This run uses the ASAP7 PDK with modified .lib files. The gates' delay, capacitance and power values were changed, so the results differ from those of the original ASAP7. The other PDK files (.lef, .gds, wire RC) are unchanged.

$ cat config.mk
export PLATFORM = asap7
export DESIGN_NAME = latency_pipe_ctrl_flat
export DESIGN_NICKNAME = d
export VERILOG_FILES = /design/src/rtl/latency_pkg.sv /design/src/rtl/latency_pipe_ctrl_if.sv /design/src/rtl/latency_tap_mux.sv /design/src/rtl/latency_pipe_ctrl.sv /design/src/flat_wrapper.sv
export SDC_FILE = /design/constraint.sdc
export NUM_CORES = 1
export LEC_CHECK = 0
export BUFFER_PORTS_ARGS = -buffer_cell BUFx2_ASAP7_75t_R
export CAP_MARGIN = 20
export CORE_MARGIN = 1.2
export CORE_UTILIZATION = 28
export CORNER = TC
export DETAILED_ROUTE_END_ITERATION = 16
export HOLD_SLACK_MARGIN = 3.0
export SLEW_MARGIN = 30
export SYNTH_ARGS = -nofsm -noshare
export SYNTH_HDL_FRONTEND = slang
export SYNTH_SLANG_ARGS = --single-unit
export TC_NLDM_LIB_FILES = /design/modified/asap7sc7p5t_AO_RVT_TT_nldm_211120.lib /design/modified/asap7sc7p5t_INVBUF_RVT_TT_nldm_220122.lib /design/modified/asap7sc7p5t_OA_RVT_TT_nldm_211120.lib /design/modified/asap7sc7p5t_SIMPLE_RVT_TT_nldm_211120.lib /design/modified/asap7sc7p5t_SEQ_RVT_TT_nldm_220123.lib
$ cat constraint.sdc
# times in ps, capacitances in fF
create_clock -name clk -period 240 [get_ports clk]
set_clock_uncertainty 10 [all_clocks]
set_input_delay 36 -clock clk [delete_from_list [all_inputs] [get_ports clk]]
set_output_delay 36 -clock clk [all_outputs]
set_load 2 [all_outputs]
$ cat src/rtl/latency_pkg.sv
// latency_pkg: shared FSM encoding and width helper for the latency pipe
package latency_pkg;
  typedef enum logic {ST_FILL = 1'b0, ST_RUN = 1'b1} state_e;
  function automatic int clog2(input int v);
    int r;
    r = 0;
    while ((1 << r) < v) r++;
    return r;
  endfunction
endpackage

$ cat src/rtl/latency_pipe_ctrl_if.sv
// latency_pipe_ctrl_if: data/config/status bundle of the programmable delay line
interface latency_pipe_ctrl_if
  import latency_pkg::*;
#(
  parameter int MAX_LAT = 8,
  parameter int DSIZE   = 1
);
  localparam int LW = clog2(MAX_LAT + 1);
  logic             ce;
  logic             lat_load;
  logic [LW-1:0]    lat_cfg;
  logic [DSIZE-1:0] d;
  logic             d_valid;
  logic [DSIZE-1:0] q;
  logic             q_valid;
  logic [LW-1:0]    cur_lat;
  logic             primed;
  logic             cfg_err;
  modport master (
    output ce, lat_load, lat_cfg, d, d_valid,
    input  q, q_valid, cur_lat, primed, cfg_err
  );
  modport slave (
    input  ce, lat_load, lat_cfg, d, d_valid,
    output q, q_valid, cur_lat, primed, cfg_err
  );
endinterface

$ cat src/rtl/latency_tap_mux.sv
// latency_tap_mux: picks stage sel-1 of the delay line, or the bypass input when sel is 0
module latency_tap_mux
  import latency_pkg::*;
#(
  parameter int MAX_LAT = 8,
  parameter int DSIZE   = 1,
  localparam int LW     = clog2(MAX_LAT + 1)
) (
  input  logic [LW-1:0]                   sel,
  input  logic [MAX_LAT-1:0]              sv,
  input  logic [MAX_LAT-1:0][DSIZE-1:0]   sd,
  input  logic                            byp_v,
  input  logic [DSIZE-1:0]                byp_d,
  output logic                            q_valid,
  output logic [DSIZE-1:0]                q
);
  always_comb begin
    q_valid = byp_v;
    q       = byp_d;
    for (int i = 0; i < MAX_LAT; i++)
      if (sel == LW'(i + 1)) begin
        q_valid = sv[i];
        q       = sd[i];
      end
  end
endmodule

$ cat src/rtl/latency_pipe_ctrl.sv
// latency_pipe_ctrl: runtime-programmable valid/data delay line with fill FSM; LATENCY_PIPE_CTRL_OREG_EN adds an output register
module latency_pipe_ctrl
  import latency_pkg::*;
#(
  parameter int MAX_LAT = 8,
  parameter int DSIZE   = 1,
  parameter int RST_LAT = 2
) (
  input logic                clk,
  input logic                rst,
  latency_pipe_ctrl_if.slave bus
);
  localparam int LW = clog2(MAX_LAT + 1);
  localparam logic [LW-1:0] MAX_L = LW'(MAX_LAT);
  localparam logic [LW-1:0] RST_L = LW'(RST_LAT);
  typedef struct packed {
    logic             valid;
    logic [DSIZE-1:0] data;
  } stage_t;
  stage_t                        st [MAX_LAT];
  logic [MAX_LAT-1:0]            sv;
  logic [MAX_LAT-1:0][DSIZE-1:0] sd;
  logic [LW-1:0]                 cur_lat, fill_cnt, fill_cnt_n;
  state_e                        state, state_n;
  logic                          cfg_err, fill_done, tap_v;
  logic [DSIZE-1:0]              tap_d;
  // a reload clears only valid bits, so stale data may linger but never reads as valid
  always_ff @(posedge clk) begin
    if (rst) begin
      for (int i = 0; i < MAX_LAT; i++) st[i] <= '0;
      cur_lat <= RST_L;
      cfg_err <= 1'b0;
    end else begin
      cfg_err <= bus.lat_load && (bus.lat_cfg > MAX_L);
      if (bus.lat_load) begin
        cur_lat <= (bus.lat_cfg > MAX_L) ? MAX_L : bus.lat_cfg;
        for (int i = 0; i < MAX_LAT; i++) st[i].valid <= 1'b0;
      end else if (bus.ce) begin
        st[0] <= {bus.d_valid, bus.d};
        for (int i = 1; i < MAX_LAT; i++) st[i] <= st[i-1];
      end
    end
  end
  always_comb begin
    for (int i = 0; i < MAX_LAT; i++) begin
      sv[i] = st[i].valid;
      sd[i] = st[i].data;
    end
  end
  latency_tap_mux #(.MAX_LAT(MAX_LAT), .DSIZE(DSIZE)) u_tap (
    .sel    (cur_lat),
    .sv     (sv),
    .sd     (sd),
    .byp_v  (bus.d_valid),
    .byp_d  (bus.d),
    .q_valid(tap_v),
    .q      (tap_d)
  );
`ifdef LATENCY_PIPE_CTRL_OREG_EN
  logic             oq_v;
  logic [DSIZE-1:0] oq_d;
  always_ff @(posedge clk) begin
    if (rst) begin
      oq_v <= 1'b0;
      oq_d <= '0;
    end else if (bus.lat_load) begin
      oq_v <= 1'b0;
    end else if (bus.ce) begin
      oq_v <= tap_v;
      oq_d <= tap_d;
    end
  end
  assign bus.q       = oq_d;
  assign bus.q_valid = oq_v;
  // the output register adds one ce edge to the fill, including at latency 0
  assign fill_done   = bus.ce && (fill_cnt == cur_lat);
`else
  assign bus.q       = tap_d;
  assign bus.q_valid = tap_v;
  assign fill_done   = (cur_lat == '0) || (bus.ce && (fill_cnt == cur_lat - LW'(1)));
`endif
  always_ff @(posedge clk) begin
    if (rst) begin
      state    <= ST_FILL;
      fill_cnt <= '0;
    end else begin
      state    <= state_n;
      fill_cnt <= fill_cnt_n;
    end
  end
  always_comb begin
    state_n    = state;
    fill_cnt_n = fill_cnt;
    if (bus.lat_load) begin
      state_n    = ST_FILL;
      fill_cnt_n = '0;
    end else if (state == ST_FILL && fill_done) begin
      state_n = ST_RUN;
    end else if (state == ST_FILL && bus.ce) begin
      fill_cnt_n = (&fill_cnt) ? fill_cnt : fill_cnt + LW'(1);
    end
  end
  assign bus.cur_lat = cur_lat;
  assign bus.primed  = (state == ST_RUN);
  assign bus.cfg_err = cfg_err;
endmodule
$ cat src/flat_wrapper.sv
// flat-port wrapper written by rule: the top's interface ports become plain ports
module latency_pipe_ctrl_flat import latency_pkg::*;
#(
  parameter int MAX_LAT = 8,
  parameter int DSIZE   = 1,
  parameter int RST_LAT = 2
)
  (clk, rst, bus_ce, bus_lat_load, bus_lat_cfg, bus_d, bus_d_valid, bus_q, bus_q_valid, bus_cur_lat, bus_primed, bus_cfg_err);
  latency_pipe_ctrl_if #(.MAX_LAT(MAX_LAT), .DSIZE(DSIZE)) bus_i ();
  input logic clk;
  input logic rst;
  input wire logic [$bits(bus_i.ce)-1:0] bus_ce;
  input wire logic [$bits(bus_i.lat_load)-1:0] bus_lat_load;
  input wire logic [$bits(bus_i.lat_cfg)-1:0] bus_lat_cfg;
  input wire logic [$bits(bus_i.d)-1:0] bus_d;
  input wire logic [$bits(bus_i.d_valid)-1:0] bus_d_valid;
  output wire logic [$bits(bus_i.q)-1:0] bus_q;
  output wire logic [$bits(bus_i.q_valid)-1:0] bus_q_valid;
  output wire logic [$bits(bus_i.cur_lat)-1:0] bus_cur_lat;
  output wire logic [$bits(bus_i.primed)-1:0] bus_primed;
  output wire logic [$bits(bus_i.cfg_err)-1:0] bus_cfg_err;
  assign bus_i.ce = bus_ce;
  assign bus_i.lat_load = bus_lat_load;
  assign bus_i.lat_cfg = bus_lat_cfg;
  assign bus_i.d = bus_d;
  assign bus_i.d_valid = bus_d_valid;
  assign bus_q = bus_i.q;
  assign bus_q_valid = bus_i.q_valid;
  assign bus_cur_lat = bus_i.cur_lat;
  assign bus_primed = bus_i.primed;
  assign bus_cfg_err = bus_i.cfg_err;
  latency_pipe_ctrl #(.MAX_LAT(MAX_LAT), .DSIZE(DSIZE), .RST_LAT(RST_LAT)) u_core (.clk(clk), .rst(rst), .bus(bus_i));
endmodule
$ cat asap7_excerpts/config.mk
# Some lines of asap7/config.mk
# The design's config.mk overrides what is set with ?=.
export DONT_USE_CELLS          = *x1p*_ASAP7* *xp*_ASAP7*
export DONT_USE_CELLS          += SDF* ICG*
export MIN_ROUTING_LAYER       ?= M2
export MIN_CLK_ROUTING_LAYER   ?= M4
export MAX_ROUTING_LAYER       ?= M7
$ cat asap7_excerpts/tech.lef
# Some lines of asap7/lef/asap7_tech_1x_201209.lef
LAYER M2
  TYPE ROUTING ;
  DIRECTION HORIZONTAL ;
  WIDTH 0.018 ;
  PITCH 0.045 0.036 ;
END M2
LAYER M3
  TYPE ROUTING ;
  DIRECTION VERTICAL ;
  PITCH 0.036 ;
  WIDTH 0.018 ;
END M3
LAYER M4
  TYPE ROUTING ;
  DIRECTION HORIZONTAL ;
  PITCH 0.048 ;
  WIDTH 0.024 ;
END M4
LAYER M5
  TYPE ROUTING ;
  DIRECTION VERTICAL ;
  PITCH 0.048 ;
  WIDTH 0.024 ;
END M5
LAYER M6
  TYPE ROUTING ;
  DIRECTION HORIZONTAL ;
  PITCH 0.064 ;
  WIDTH 0.032 ;
END M6
LAYER M7
  TYPE ROUTING ;
  DIRECTION VERTICAL ;
  PITCH 0.064 ;
  WIDTH 0.032 ;
  TYPE ROUTING ;
  DIRECTION VERTICAL ;
END M7
# Some lines of asap7/lef/asap7sc7p5t_28_R_1x_220121a.lef
SITE asap7sc7p5t
  CLASS CORE ;
  SIZE 0.054 BY 0.270 ;
END asap7sc7p5t
$ cat asap7_excerpts/setRC.tcl
# Some lines of asap7/setRC.tcl
# Resistance in kohm and capacitance in fF, per um of wire. Final timing uses extracted values instead.
set_layer_rc -layer M2 -resistance 4.62311E-02 -capacitance 1.84542E-01
set_layer_rc -layer M3 -resistance 3.63251E-02 -capacitance 1.53955E-01
set_layer_rc -layer M4 -resistance 2.03083E-02 -capacitance 1.89434E-01
set_layer_rc -layer M5 -resistance 1.93005E-02 -capacitance 1.71593E-01
set_layer_rc -layer M6 -resistance 1.18619E-02 -capacitance 1.76146E-01
set_layer_rc -layer M7 -resistance 1.25311E-02 -capacitance 1.47030E-01
set_wire_rc -signal -resistance 3.23151E-02 -capacitance 1.73323E-01
set_wire_rc -clock -resistance 5.13971E-02 -capacitance 1.44549E-01
$ cat asap7_excerpts/modified/cells.lib
/* Modified .lib (not the original ASAP7 values) */
/* An excerpt, not the whole library; the values are the modified ones that the flow read. Cells:
   for some kinds of gate, the type with the most total area after synthesis of run 1. It also
   covers part of the worst setup path after synthesis of run 1. Some of that path's arcs have their
   delay table, with only the index points near the path's slews and loads. The other tables are
   samples, cut to their first index points. Units and nominal conditions, the same in each file,
   are given once. Everything else is left out. */
/* /design/modified/asap7sc7p5t_AO_RVT_TT_nldm_211120.lib (modified) */
library (asap7sc7p5t_AO_RVT_TT_nldm_211120) {
  delay_model : table_lookup;
  capacitive_load_unit (1,ff);
  leakage_power_unit : "1pW";
  time_unit : "1ps";
  voltage_unit : "1V";
  nom_voltage : 0.7;
  lu_table_template (delay_template_7x7_x1) {
    variable_1 : input_net_transition;
    variable_2 : total_output_net_capacitance;
  }
  cell (AO21x1_ASAP7_75t_R) {
    area : 0.08748;
    leakage_power () {
      value : 137.106;
    }
    pin (Y) {
      direction : output;
      function : "(A1 * A2) + (B)";
      max_capacitance : 46.08;
      timing () {
        related_pin : "A2";
        timing_sense : positive_unate;
        timing_type : combinational;
        cell_fall (delay_template_7x7_x1) {
          index_1 ("5, 10");
          index_2 ("0.72, 1.44");
          values ( \
            "17.3874, 20.1625", \
            "18.6952, 21.4737" \
          );
        }
      }
    }
    pin (A1) {
      direction : input;
      capacitance : 0.472621;
    }
    pin (A2) {
      direction : input;
      capacitance : 0.484517;
    }
    pin (B) {
      direction : input;
      capacitance : 0.485126;
    }
  }
}
/* /design/modified/asap7sc7p5t_INVBUF_RVT_TT_nldm_220122.lib (modified) */
library (asap7sc7p5t_INVBUF_RVT_TT_nldm_211120) {
  lu_table_template (delay_template_7x7_x1) {
    variable_1 : input_net_transition;
    variable_2 : total_output_net_capacitance;
  }
  cell (BUFx2_ASAP7_75t_R) {
    area : 0.0729;
    leakage_power () {
      value : 125.512;
    }
    pin (Y) {
      direction : output;
      function : "A";
      max_capacitance : 92.16;
    }
    pin (A) {
      direction : input;
      capacitance : 0.432766;
    }
  }
  cell (BUFx4f_ASAP7_75t_R) {
    area : 0.11664;
    pin (Y) {
      direction : output;
      function : "A";
      max_capacitance : 184.32;
      timing () {
        related_pin : "A";
        timing_sense : positive_unate;
        timing_type : combinational;
        cell_fall (delay_template_7x7_x1) {
          index_1 ("10, 20, 40");
          index_2 ("5.76, 11.52");
          values ( \
            "17.6163, 21.7406", \
            "20.4932, 24.6073", \
            "25.5037, 29.6956" \
          );
        }
      }
    }
    pin (A) {
      direction : input;
      capacitance : 0.813394;
    }
  }
  cell (INVx1_ASAP7_75t_R) {
    area : 0.04374;
    leakage_power () {
      value : 42.9734;
    }
    pin (Y) {
      direction : output;
      function : "!A";
      max_capacitance : 46.08;
      timing () {
        related_pin : "A";
        timing_sense : negative_unate;
        timing_type : combinational;
        cell_rise (delay_template_7x7_x1) {
          index_1 ("5, 10, 20");
          index_2 ("0.72, 1.44, 2.88");
          values ( \
            "8.01229, 11.4158, 18.0676", \
            "10.0913, 13.4744, 20.083", \
            "13.4481, 17.7116, 24.5509" \
          );
        }
      }
    }
    pin (A) {
      direction : input;
      capacitance : 0.626127;
    }
  }
}
/* /design/modified/asap7sc7p5t_OA_RVT_TT_nldm_211120.lib (modified) */
library (asap7sc7p5t_OA_RVT_TT_nldm_211120) {
  lu_table_template (delay_template_7x7_x1) {
    variable_1 : input_net_transition;
    variable_2 : total_output_net_capacitance;
  }
  power_lut_template (power_template_7x7_x1) {
    variable_1 : input_transition_time;
    variable_2 : total_output_net_capacitance;
  }
  cell (OA211x2_ASAP7_75t_R) {
    area : 0.11664;
    leakage_power () {
      value : 179.044;
    }
    pin (Y) {
      direction : output;
      function : "(A1 * B * C) + (A2 * B * C)";
      max_capacitance : 92.16;
      timing () {
        related_pin : "A1";
        timing_sense : positive_unate;
        timing_type : combinational;
        cell_rise (delay_template_7x7_x1) {
          index_1 ("5, 10, 20");
          index_2 ("1.44, 2.88, 5.76");
          values ( \
            "26.0492, 30.1948, 37.1163", \
            "27.4444, 31.5952, 38.5085", \
            "30.5091, 34.6449, 41.5378" \
          );
        }
      }
      internal_power () {
        related_pin : "C";
        when : "(!A1 * A2 * B)";
        rise_power (power_template_7x7_x1) {
          index_1 ("5, 10, 20");
          index_2 ("1.44, 2.88");
          values ( \
            "0.189749, 0.195982", \
            "0.187762, 0.194135", \
            "0.186346, 0.19223" \
          );
        }
      }
    }
    pin (A1) {
      direction : input;
      capacitance : 0.53202;
    }
    pin (A2) {
      direction : input;
      capacitance : 0.56343;
    }
    pin (B) {
      direction : input;
      capacitance : 0.429255;
    }
    pin (C) {
      direction : input;
      capacitance : 0.440855;
    }
  }
}
/* /design/modified/asap7sc7p5t_SIMPLE_RVT_TT_nldm_211120.lib (modified) */
library (asap7sc7p5t_SIMPLE_RVT_TT_nldm_211120) {
  lu_table_template (delay_template_7x7_x1) {
    variable_1 : input_net_transition;
    variable_2 : total_output_net_capacitance;
  }
  power_lut_template (power_template_7x7_x1) {
    variable_1 : input_transition_time;
    variable_2 : total_output_net_capacitance;
  }
  cell (AND2x2_ASAP7_75t_R) {
    area : 0.08748;
    pin (Y) {
      direction : output;
      function : "(A * B)";
      max_capacitance : 92.16;
      timing () {
        related_pin : "A";
        timing_sense : positive_unate;
        timing_type : combinational;
        cell_fall (delay_template_7x7_x1) {
          index_1 ("5, 10, 20");
          index_2 ("1.44, 2.88, 5.76");
          values ( \
            "13.9943, 16.1867, 19.9093", \
            "15.2075, 17.4676, 21.1366", \
            "17.7937, 19.972, 23.6659" \
          );
        }
      }
    }
    pin (A) {
      direction : input;
      capacitance : 0.454326;
    }
    pin (B) {
      direction : input;
      capacitance : 0.494743;
    }
  }
  cell (AND4x1_ASAP7_75t_R) {
    area : 0.10206;
    leakage_power () {
      value : 75.5448;
    }
    pin (Y) {
      direction : output;
      function : "(A * B * C * D)";
      max_capacitance : 46.08;
    }
    pin (A) {
      direction : input;
      capacitance : 0.558943;
    }
    pin (B) {
      direction : input;
      capacitance : 0.51937;
    }
    pin (C) {
      direction : input;
      capacitance : 0.516346;
    }
    pin (D) {
      direction : input;
      capacitance : 0.533712;
    }
  }
  cell (NAND2x1_ASAP7_75t_R) {
    area : 0.08748;
    leakage_power () {
      value : 56.566;
    }
    pin (Y) {
      direction : output;
      function : "(!A) + (!B)";
      max_capacitance : 46.08;
      timing () {
        related_pin : "A";
        timing_sense : negative_unate;
        timing_type : combinational;
        cell_rise (delay_template_7x7_x1) {
          index_1 ("5, 10");
          index_2 ("0.72, 1.44");
          values ( \
            "8.40545, 10.8065", \
            "9.79493, 12.2747" \
          );
        }
      }
      internal_power () {
        related_pin : "B";
        rise_power (power_template_7x7_x1) {
          index_1 ("5, 10, 20");
          index_2 ("0.72, 1.44, 2.88");
          values ( \
            "0.271453, 0.282251, 0.290997", \
            "0.260774, 0.269234, 0.27902", \
            "0.250209, 0.256647, 0.266398" \
          );
        }
      }
    }
    pin (A) {
      direction : input;
      capacitance : 0.792146;
    }
    pin (B) {
      direction : input;
      capacitance : 0.792265;
    }
  }
  cell (NOR2x1_ASAP7_75t_R) {
    area : 0.08748;
    leakage_power () {
      value : 46.7758;
    }
    pin (Y) {
      direction : output;
      function : "(!A * !B)";
      max_capacitance : 46.08;
      timing () {
        related_pin : "A";
        timing_sense : negative_unate;
        timing_type : combinational;
        cell_rise (delay_template_7x7_x1) {
          index_1 ("5, 10");
          index_2 ("0.72, 1.44, 2.88");
          values ( \
            "6.7422, 8.78036, 12.7955", \
            "7.83449, 9.88874, 13.9248" \
          );
        }
      }
    }
    pin (A) {
      direction : input;
      capacitance : 1.06144;
    }
    pin (B) {
      direction : input;
      capacitance : 1.07821;
    }
  }
  cell (OR3x1_ASAP7_75t_R) {
    area : 0.08748;
    leakage_power () {
      value : 85.9443;
    }
    pin (Y) {
      direction : output;
      function : "(A) + (B) + (C)";
      max_capacitance : 46.08;
      timing () {
        related_pin : "A";
        timing_sense : positive_unate;
        timing_type : combinational;
        cell_fall (delay_template_7x7_x1) {
          index_1 ("5, 10");
          index_2 ("0.72, 1.44, 2.88");
          values ( \
            "22.1414, 25.2327, 30.3411", \
            "23.0356, 26.1279, 31.22" \
          );
        }
      }
    }
    pin (A) {
      direction : input;
      capacitance : 0.467292;
    }
    pin (B) {
      direction : input;
      capacitance : 0.436919;
    }
    pin (C) {
      direction : input;
      capacitance : 0.437145;
    }
  }
  cell (XNOR2x1_ASAP7_75t_R) {
    area : 0.17496;
    leakage_power () {
      value : 197.496;
    }
    pin (Y) {
      direction : output;
      function : "(A * B) + (!A * !B)";
      max_capacitance : 46.08;
      timing () {
        related_pin : "A";
        timing_sense : positive_unate;
        timing_type : combinational;
        when : "B";
        cell_rise (delay_template_7x7_x1) {
          index_1 ("5, 10");
          index_2 ("0.72, 1.44");
          values ( \
            "15.2482, 16.9672", \
            "16.3838, 18.0272" \
          );
        }
      }
    }
    pin (A) {
      direction : input;
      capacitance : 1.12447;
    }
    pin (B) {
      direction : input;
      capacitance : 1.1221;
    }
  }
}
/* /design/modified/asap7sc7p5t_SEQ_RVT_TT_nldm_220123.lib (modified) */
library (asap7sc7p5t_SEQ_RVT_TT_nldm_220123) {
  lu_table_template (delay_template_7x7) {
    variable_1 : input_net_transition;
    variable_2 : total_output_net_capacitance;
  }
  power_lut_template (passive_power_template_7x1) {
    variable_1 : input_transition_time;
  }
  cell (DFFHQNx1_ASAP7_75t_R) {
    area : 0.2916;
    leakage_power () {
      value : 147.032;
    }
    pin (QN) {
      direction : output;
      function : "IQN";
      max_capacitance : 46.08;
      timing () {
        related_pin : "CLK";
        timing_sense : non_unate;
        timing_type : rising_edge;
        cell_fall (delay_template_7x7) {
          index_1 ("5, 10");
          index_2 ("1.44, 2.88, 5.76");
          values ( \
            "49.1102, 57.1766, 69.2301", \
            "50.7955, 58.8626, 70.9165" \
          );
        }
      }
    }
    pin (CLK) {
      direction : input;
      capacitance : 0.450999;
      internal_power () {
        when : "(!D * !QN)";
        fall_power (passive_power_template_7x1) {
          index_1 ("5, 10, 20");
          values ( \
            "0.591052, 0.587517, 0.581441" \
          );
        }
      }
    }
    pin (D) {
      direction : input;
      capacitance : 0.530881;
    }
    ff (IQN,IQNN) {
      clocked_on : "CLK";
      next_state : "!D";
    }
  }
}
The following results are with the modified .lib, not the original.
== Cells and area after synthesis of run 1, for the excerpt's cell types ==
{| class="wikitable"
|+ Instances and area
! library cell !! number !! area (µm²)
|-
| DFFHQNx1 || 26 || 7.582
|-
| NAND2x1 || 15 || 1.312
|-
| OA211x2 || 10 || 1.166
|-
| AO21x1 || 11 || 0.962
|-
| INVx1 || 21 || 0.919
|-
| OR3x1 || 10 || 0.875
|-
| AND4x1 || 8 || 0.816
|-
| AND2x2 || 8 || 0.700
|-
| BUFx2 || 8 || 0.583
|-
| NOR2x1 || 5 || 0.437
|-
| XNOR2x1 || 1 || 0.175
|-
| BUFx4f || 1 || 0.117
|-
| other types (19) || 47 || 5.453
|-
| all cells || 171 || 21.097
|}

== Slew, load and delay along the worst setup path after synthesis of run 1 ==
No wires, ideal clock.

* Path kind: register -> output
* Clock arrival at the launching flip-flop: 0.0 ps

{| class="wikitable"
|+ Arcs
! library cell !! pins !! edges !! input slew (ps) !! load capacitance (fF) !! cell delay (ps) !! arrival at the output (ps)
|-
| DFFHQNx1 || CLK to QN || rise to fall || 0.0 || 2.53 || 53.5 || 53.5
|-
| BUFx4f || A to Y || fall to fall || 31.6 || 7.52 || 24.7 || 78.2
|-
| AND2x2 || A to Y || fall to fall || 14.0 || 0.39 || 14.6 || 92.8
|-
| AO32x1 || A3 to Y || fall to fall || 4.7 || 0.48 || 26.3 || 119.1
|-
| AO21x1 || A2 to Y || fall to fall || 9.7 || 0.47 || 17.6 || 136.8
|-
| OR3x1 || A to Y || fall to fall || 7.7 || 0.38 || 21.1 || 157.9
|-
| AO32x1 || B1 to Y || fall to fall || 8.3 || 0.43 || 25.5 || 183.4
|-
| BUFx2 || A to Y || fall to fall || 9.3 || 2.00 || 16.7 || 200.0
|}

* Data arrival time: 200.0 ps
* Data required time: 194.0 ps
* Path slack: -6.0 ps

The following results are with the modified .lib, not the original.
==> impl_metrics.tcl, run 1 <==
set metrics [dict create \
    power_leakage_nw 20.8 \
    syn_nets 181 \
    dp.cells 255 \
    pre_cts_ws_ps -1.44 \
    clkTransAtPathRegs_ps 38 \
    drt_iter0_markers 48 \
    route.detailed.wl_per_inst_um 1.59 \
    synth_top_area_cell "DFFHQNx1" \
    async_flop_share_pct 0 \
    viasPerCell 6.21 \
    synth_seq_area_share_pct 35.9 \
    yosysWarnings 1 \
    relSlewSlack_pct 78.5 \
    synthCells 171 \
    ys_dominant_reg_cell "DFFHQNx1" \
    routed-wl-m4_um 28 \
    ant_nets 0 \
    p_per_area_mw_per_mm2 10000 \
    slew_viol_final 0 \
    ys_seq_elements 26 \
    die_h_um 11.1 \
    post-route-drc-count 0 \
    numClockSinks 26 \
    power.total_mw 0.263 \
    cts_tree "done" \
    grt_util_all_layers_pct 4.24 \
    cts_made_buffers 3 \
    yosys-top-cells-count "26 x DFFHQNx1, 21 x INVx1, 15 x NAND2x1" \
    finalSetupViolations 4 \
    fin_cells 270 \
    avgSynthCellArea_um2 0.123 \
    drt-m2-wl_um 175 \
    synth.most_common_cell "DFFHQNx1" \
    fmax_mhz 3430 \
    num_rows 31 \
    vias 1677 \
    rsz0062_at_grt "yes" \
    irDropWorstVdd_uv 2220 \
    coreArea_um2 71.9 \
    synth.top_cell.area_share_pct 35.9 \
    finalCriticalPeriod_ps 291 \
    crit_type "flop to primary output" \
    gr-total-overflow 0 \
    clk_latency_ps 41 \
    worst_ep_arrival_time_ps 245 \
    area_growth_pct 24.5 \
    clockBufferDepth 2 \
    outcome "finished, violations left" \
    synth_cell_types 31 \
    r2r_cells 8 \
    drt-total-wl_um 428 \
    cts-root-buf "BUFx2" \
    hpwlAfterDp_um 316 \
    final_hold_viol_count 0 \
    grt_pass1_wl_um 685 \
    min_period_over_period_pct 121 \
    setup_slack_ps -51.2 \
    worst_ep_required_time_ps 194 \
    max_cap_violations 0 \
    synth.cell_area_um2 21.1 \
    first_global_vias 1525 \
    worstSetupEndpointType "primary output" \
    antennaDiodeCount 0 \
    grt_max_degree 15 \
    gp_congestion 0.538 \
    initial_utilization_pct 29.4 \
    startpoint_type "flop" \
    worstMarginPinSlew_ps 68.7 \
    whs_path_depth 3 \
    cts_max_level 1 \
    violations "negative setup slack" \
    hold_class "primary input to flop" \
    dr_wl_m3_um 208 \
    die_area_um2 123 \
    io_buffers 17 \
    io_pins 18 \
    layout.nets 219 \
    drive_above_1_share_pct 39.4 \
    die_x_um 11.1 \
    worstPathMaxFanout 4 \
    drt_pre_antenna_iters 4 \
    synthTopCellsByArea "DFFHQNx1 36%, NAND2x1 6.2%, OA211x2 5.5%" \
]
-- report_power, final --
group	total [mW]	switching, mW	internal (mW)	leakage (nW)
logic	0.0637	0.0283	0.0354	16.7
registers	0.138	0.00214	0.135	3.68
clock network	0.0621	0.0405	0.0216	0.377
-- state kept, by name (all words and copies together), names as in the netlist --
signal              cells
u_core.bus.cur_lat      4
u_core.st              16
u_core.bus.cfg_err      1
u_core.bus.primed       1
u_core.fill_cnt         4
-- cell usage in the layout, fill, tap and decap left out, drive strengths merged, types with 2 or more instances in the layout --
master,count
AO22,2
NAND2,15
AOI21,3
OAI21,7
AND3,8
OA211,10
XNOR2,2
AO221,2
NOR2,5
OA21,6
INV,23
OR3,10
AO21,11
AND4,8
AND2,8
AO32,4
BUF,50
AOI211,2
DFFHQN,26
-- worst max-delay path, stage by stage, from the launching register on --
cell	delay, ps
DFFHQNx1	61
BUFx6f	19
AND3x4	17
OA21x2	23
AO21x1	20
OR3x1	22
AO32x1	27
BUFx3	16
-- layer usage --
layer / vias to the layer above / track usage (%) / share of wire [%]
M1: 663 / - / -
M4: 17 / 1.21 / 6.5
M6: 0 / 0 / 0
M5: 0 / 1.32 / 3.7
M3: 84 / 8.60 / 49
M2: 913 / 9.41 / 41
M7: - / 0 / 0
-- stage by stage --
stage                     area (µm²)  setup TNS [ps]  hold slack (ps)  utilization (%)
after floorplan                 21.2               0             24.5                -
after global placement          24.8               0             39.5             34.5
after detailed placement        24.8           -1.47             39.5             34.5
after CTS                       26.2           -96.4             5.06             36.4
after global routing            26.3            -120             3.42             36.6
final                           26.3            -103             4.27             36.6
-- layout make-up --
class,count,area (µm²)
fillers,355,45.6
multi-input cells,109,11.4
flip-flops and latches,26,7.58
inverters,23,1.05
clock buffers,4,0.365
repair buffers,46,4.04
well taps,62,1.81
-- what timing repair did --
| item | CTS | global route |
|---|---|---|
| hold buffers | 5 | 1 |
| setup buffers | 5 | 0 |
| pin swaps | 7 | 4 |
| hold endpoints to repair | 3 | 1 |
| resized for setup | 4 | 2 |
| endpoints found under the setup margin | 2 | 6 |
| gates cloned | 0 | 0 |
-- cells by family (layout without fill, tap and decap cells) --
logic type | count (synthesis) | in the layout | share of synthesized area [%]
buffers and inverters | 36 | 73 | 10.7
xor gates and xnor gates | 3 | 3 | 2.35
and+or+nand+nor | 59 | 59 | 26.0
DFF | 26 | 26 | 35.9
AOI/OAI and AO/OA | 47 | 47 | 25.0
-- worst paths after layout --
kind	from	end	slack, ps
worst max-delay path	u_core.bus.cur_lat[0]	bus_q	-51
worst min-delay path	bus_lat_load	u_core.bus.primed	4
worst max register to register	u_core.bus.cur_lat[0]	u_core.fill_cnt[1]	-4
worst min register to register	u_core.st[0][2]	u_core.st[0][4]	39
(Power assumes the default switching activity.)
==> run 2, diff against run 1 <==
--- a/config.mk
+++ b/config.mk
@@ -11,9 +11,9 @@
 export CORE_UTILIZATION = 28
 export CORNER = TC
 export DETAILED_ROUTE_END_ITERATION = 16
-export HOLD_SLACK_MARGIN = 3.0
 export SLEW_MARGIN = 30
 export SYNTH_ARGS = -nofsm -noshare
 export SYNTH_HDL_FRONTEND = slang
 export SYNTH_SLANG_ARGS = --single-unit
 export TC_NLDM_LIB_FILES = /design/modified/asap7sc7p5t_AO_RVT_TT_nldm_211120.lib /design/modified/asap7sc7p5t_INVBUF_RVT_TT_nldm_220122.lib /design/modified/asap7sc7p5t_OA_RVT_TT_nldm_211120.lib /design/modified/asap7sc7p5t_SIMPLE_RVT_TT_nldm_211120.lib /design/modified/asap7sc7p5t_SEQ_RVT_TT_nldm_220123.lib
+export TNS_END_PERCENT = 1
The following results are with the modified .lib, not the original.
==> run 2 against run 1 <==
  * The flow still finishes with violations (negative setup slack)
  * Maximum frequency up 0.11%
  * Largest power group unchanged
  * Design area down 0.67%
  * Critical endpoint unchanged
  * First-iteration DRC count down 21%
==> impl_metrics.tcl, run 2 (synthesis results as in run 1) <==
set metrics [dict create \
    outcome "finished, violations left" \
    violations "negative setup slack" \
    largest_register "u_core.st" \
    ant_nets 0 \
    antennaDiodeCount 0 \
    cts_tree "done" \
    setup_slack_ps -50.8 \
    drive_above_1_share_pct 38.8 \
    clk_latency_ps 40 \
    io_pins 18 \
    layout.nets 217 \
    rsz0062_at_grt "yes" \
    gp_congestion 0.538 \
    min_period_over_period_pct 121 \
    top_regs "u_core.st (16), u_core.bus.cur_lat (4), u_core.fill_cnt (4)" \
    viasPerCell 6.15 \
    seqCellArea_um2 7.58 \
    clkTransAtPathRegs_ps 38 \
    cts-root-buf "BUFx2" \
    grt_util_all_layers_pct 4.22 \
    area_growth_pct 23.7 \
    drt_iter0_markers 38 \
    worstPathMaxFanout 4 \
    die_h_um 11.1 \
    vias 1647 \
    post-route-drc-count 0 \
    irDropWorstVdd_uv 2200 \
    drt_pre_antenna_iters 4 \
    p_switching_mw 0.0699 \
    worstMarginPinSlew_ps 69.1 \
    max_cap_violations 0 \
    num_rows 31 \
    p_clk_share_pct 23.4 \
    power_leakage_nw 20.6 \
    finalSetupViolations 4 \
    fin_util_pct 36.3 \
    swShare_pct 26.7 \
    gr-total-overflow 0 \
    p_per_area_mw_per_mm2 10000 \
    grt_max_degree 15 \
    layout_commonest_cell "DFFHQNx1" \
    filler_cell_count 355 \
    coreArea_um2 71.9 \
    first_global_vias 1510 \
    grt_pass1_wl_um 681 \
    worst_ep_arrival_time_ps 245 \
    comb_power_share_pct 24.1 \
    numClockSinks 26 \
    final_hold_viol_count 0 \
    worst_ep_required_time_ps 194 \
    finalCriticalPeriod_ps 291 \
    dr_wl_m3_um 206 \
    fmax_mhz 3440 \
    worstSetupEndpointType "primary output" \
    die_area_um2 123 \
    slew_viol_final 0 \
    drt-m2-wl_um 172 \
    io_buffers 17 \
    mostFrequentLayoutCells "26 x DFFHQNx1, 22 x BUFx2, 20 x INVx1, 20 x BUFx3, 15 x NAND2x1" \
    route.detailed.wl_per_inst_um 1.57 \
    cts_max_level 1 \
    cts_made_buffers 3 \
    startpoint_type "flop" \
    routed-wl-m4_um 26 \
    p_seq_share_pct 52.5 \
    largest_reg_flops 16 \
    hold_class "primary input to flop" \
    die_x_um 11.1 \
    setup_tns_ps -102 \
    drt-total-wl_um 421 \
    hpwlAfterDp_um 316 \
    initial_utilization_pct 29.4 \
    multi_input_area_um2 11.4 \
    clockBufferDepth 2 \
    relSlewSlack_pct 78.4 \
    hold_ws_ps 4.19 \
    crit_type "flop to primary output" \
    internal-power_mw 0.192 \
]
==> run 2: metal layers <==
layer	share of wire, %	vias to the layer above	GRT usage (%)
M1	-	659	-
M2	41	889	9.35
M3	49	80	8.55
M4	6.2	19	1.21
M5	3.8	0	1.32
M6	0	0	0
M7	0	-	0
==> run 2: power groups by stage <==
stage | combinational, mW | sequential, mW | clock, mW
detailed placement | 0.0581 | 0.143 | 0
global route | 0.0659 | 0.138 | 0.0648
CTS | 0.0630 | 0.138 | 0.0614
global placement | 0.0580 | 0.143 | 0
floorplan | 0.0463 | 0.144 | 0
finish | 0.0630 | 0.138 | 0.0612
==> run 2: critical path, cell delays in order (launching register included) <==
cell      delay (ps)
DFFHQNx1          61
BUFx6f            19
AND3x4            17
OA21x2            23
AO21x1            20
OR3x1             22
AO32x1            27
BUFx3             16
==> run 2: layout make-up <==
type	instances	share of cell area, %
multi-input combinational	109	43.8
tap	62	6.93
inverter	23	4.02
timing repair buffer	44	14.8
clock buffer	4	1.40
sequential	26	29.1
==> run 2: what timing repair did <==
item                                   in CTS  in global routing
endpoints found under the hold margin       3                  0
setup buffers                               5                  0
gates resized for setup                     4                  1
pin swaps                                   4                  1
hold buffers                                4                  0
setup endpoints to repair                   2                  6
==> run 2: path summary, 6_finish.rpt <==
check	cells after the start	slack [ps]	start	endpoint
setup / recovery	7	-51	u_core.bus.cur_lat[0]	bus_q
hold / removal	3	4	bus_lat_load	u_core.bus.primed
setup reg to reg	8	-4	u_core.bus.cur_lat[0]	u_core.fill_cnt[1]
hold reg to reg	1	39	u_core.st[0][2]	u_core.st[0][4]
==> run 2: through the flow <==
stage / total power [mW] / cells / cell area [µm²] / worst slack (ps)
4_1_cts: 0.262 / 268 / 26.1 / -48.3
6_report: 0.262 / 268 / 26.1 / -50.8
3_3_place_gp: 0.201 / 255 / 24.8 / 0.758
2_1_floorplan: 0.190 / 171 / 21.2 / 0.335
5_1_grt: 0.268 / 268 / 26.1 / -55.9
3_5_place_dp: 0.202 / 255 / 24.8 / -1.44
==> run 3, diff against run 2 <==
--- a/config.mk
+++ b/config.mk
@@ -11,6 +11,7 @@
 export CORE_UTILIZATION = 28
 export CORNER = TC
 export DETAILED_ROUTE_END_ITERATION = 16
+export PLACE_DENSITY_LB_ADDON = 0.3
 export SLEW_MARGIN = 30
 export SYNTH_ARGS = -nofsm -noshare
 export SYNTH_HDL_FRONTEND = slang
The following results are with the modified .lib, not the original.
==> run 3 against run 2 <==
  * The run still ends with negative setup slack unresolved
  * Via count down 2.6%
  * Highest routed layer unchanged
  * Power down 2.5%
  * Largest cell class unchanged
  * Setup slack better by 6.5 ps
  * Sequential cell count unchanged
  * Routed wire length up 1.2%
  * Die area unchanged
  * Critical path depth unchanged
  * Final cell count up 2.2%
  * Maximum frequency up 2.3%
  * Clock-buffer cell count down 1
==> impl_metrics.tcl, run 3 (synthesis results as in run 1) <==
set metrics [dict create \
    outcome "finished, violations left" \
    violations "negative setup slack" \
    worst_ep_required_time_ps 194 \
    fmax_mhz 3520 \
    largest_reg_flops 16 \
    slew_viol_final 0 \
    min_period_over_period_pct 118 \
    antennaDiodeCount 0 \
    drt_iter0_markers 41 \
    first_global_vias 1526 \
    irDropWorstVdd_uv 2150 \
    route.detailed.wl_per_inst_um 1.55 \
    hold_ws_ps 4.87 \
    area_growth_pct 26.1 \
    vias 1604 \
    gp_congestion 0.511 \
    setup_slack_ps -44.4 \
    startpoint_type "flop" \
    cts_max_level 1 \
    drt-m2-wl_um 185 \
    fin_util_pct 37.0 \
    drt-total-wl_um 426 \
    cts-root-buf "BUFx2" \
    io_buffers 17 \
    viasPerCell 5.85 \
    numClockSinks 26 \
    max_cap_violations 0 \
    cts_tree "done" \
    final_hold_viol_count 0 \
    setup_tns_ps -87.0 \
    clockBufferDepth 2 \
    power.total_mw 0.255 \
    ant_nets 0 \
    drt_pre_antenna_iters 3 \
    die_x_um 11.1 \
    top_regs "u_core.st (16), u_core.bus.cur_lat (4), u_core.fill_cnt (4)" \
    rsz0062_at_grt "yes" \
    layout_commonest_cell "DFFHQNx1" \
    finalSetupViolations 3 \
    routed-wl-m4_um 23 \
    io_pins 18 \
    worst_ep_arrival_time_ps 238 \
    pre_cts_ws_ps 2.29 \
    cts_made_buffers 3 \
    hold_class "primary input to flop" \
    grt_max_degree 16 \
    gr-total-overflow 0 \
    finalCriticalPeriod_ps 284 \
    grt_pass1_wl_um 703 \
    num_rows 31 \
    largest_register "u_core.st" \
    hpwlAfterDp_um 335 \
    layout.nets 223 \
    die_h_um 11.1 \
    filler_cell_count 348 \
    grt_util_all_layers_pct 4.41 \
    crit_type "flop to primary output" \
    dr_wl_m3_um 203 \
    initial_utilization_pct 29.4 \
    p_per_area_mw_per_mm2 9590 \
    power_leakage_nw 21.6 \
    worstMarginPinSlew_ps 66.8 \
    relSlewSlack_pct 79.1 \
    die_area_um2 123 \
    drive_above_1_share_pct 40.6 \
    coreArea_um2 71.9 \
    post-route-drc-count 0 \
    clkTransAtPathRegs_ps 36 \
    mostFrequentLayoutCells "26 x DFFHQNx1, 25 x BUFx3, 22 x BUFx2, 20 x INVx1, 15 x NAND2x1" \
    worstPathMaxFanout 5 \
    clk_latency_ps 39 \
    worstSetupEndpointType "primary output" \
]
==> run 3: worst max-delay path, stage by stage, from the launching register on <==
cell and delay [ps]:
DFFHQNx1 56, BUFx3 21, AND3x4 17, OA21x2 22, AO21x1 20, OR3x1 21, AO32x1 27, BUFx3 15
==> run 3: metal layers <==
metal	global-route usage (%)	up-vias	part of all wire [%]
M6	0	0	0
M7	0	-	0
M4	1.54	12	5.4
M5	1.05	0	3.1
M2	10.3	861	43
M3	8.55	60	48
M1	-	671	-
==> run 3: metrics by stage <==
stage	area (µm²)	std cells
after floorplan	21.2	171
after global placement	24.8	256
after detailed placement	24.8	256
after CTS	26.2	271
after global routing	26.6	274
final	26.6	274
==> run 3: layout make-up <==
cell class	count	area, µm²	share of cell area, %
multi-input combinational	109	11.4	43.0
sequential	26	7.58	28.5
timing repair buffer	50	4.45	16.7
tap	62	1.81	6.79
inverter	23	1.05	3.95
clock buffer	3	0.219	0.822
clock inverter	1	0.0729	0.274
==> run 3: where the power goes <==
part	leakage, nW	total, mW	switching (mW)	internal (mW)
combinational	17.7	0.0646	0.0283	0.0363
sequential	3.68	0.137	0.00203	0.135
clock	0.253	0.0533	0.0393	0.0140
total	21.6	0.255	0.0696	0.186
==> run 3: final timing paths <==
path                            depth (start not counted)                   from  slack (ps)               endpoint
worst max register to register                          8  u_core.bus.cur_lat[0]           0     u_core.fill_cnt[1]
worst max-delay path                                    7  u_core.bus.cur_lat[0]         -44                  bus_q
worst min register to register                          1        u_core.st[0][2]          39        u_core.st[0][4]
worst min-delay path                                    2         bus_lat_cfg[1]           5  u_core.bus.cur_lat[1]
==> run 3: repair_timing <==
item / in CTS / in global routing
setup buffers: 7 / 3
setup endpoints to repair: 2 / 7
hold buffers: 4 / 0
endpoints found under the hold margin: 3 / 0
pin swaps: 6 / 4
resized for setup: 4 / 3
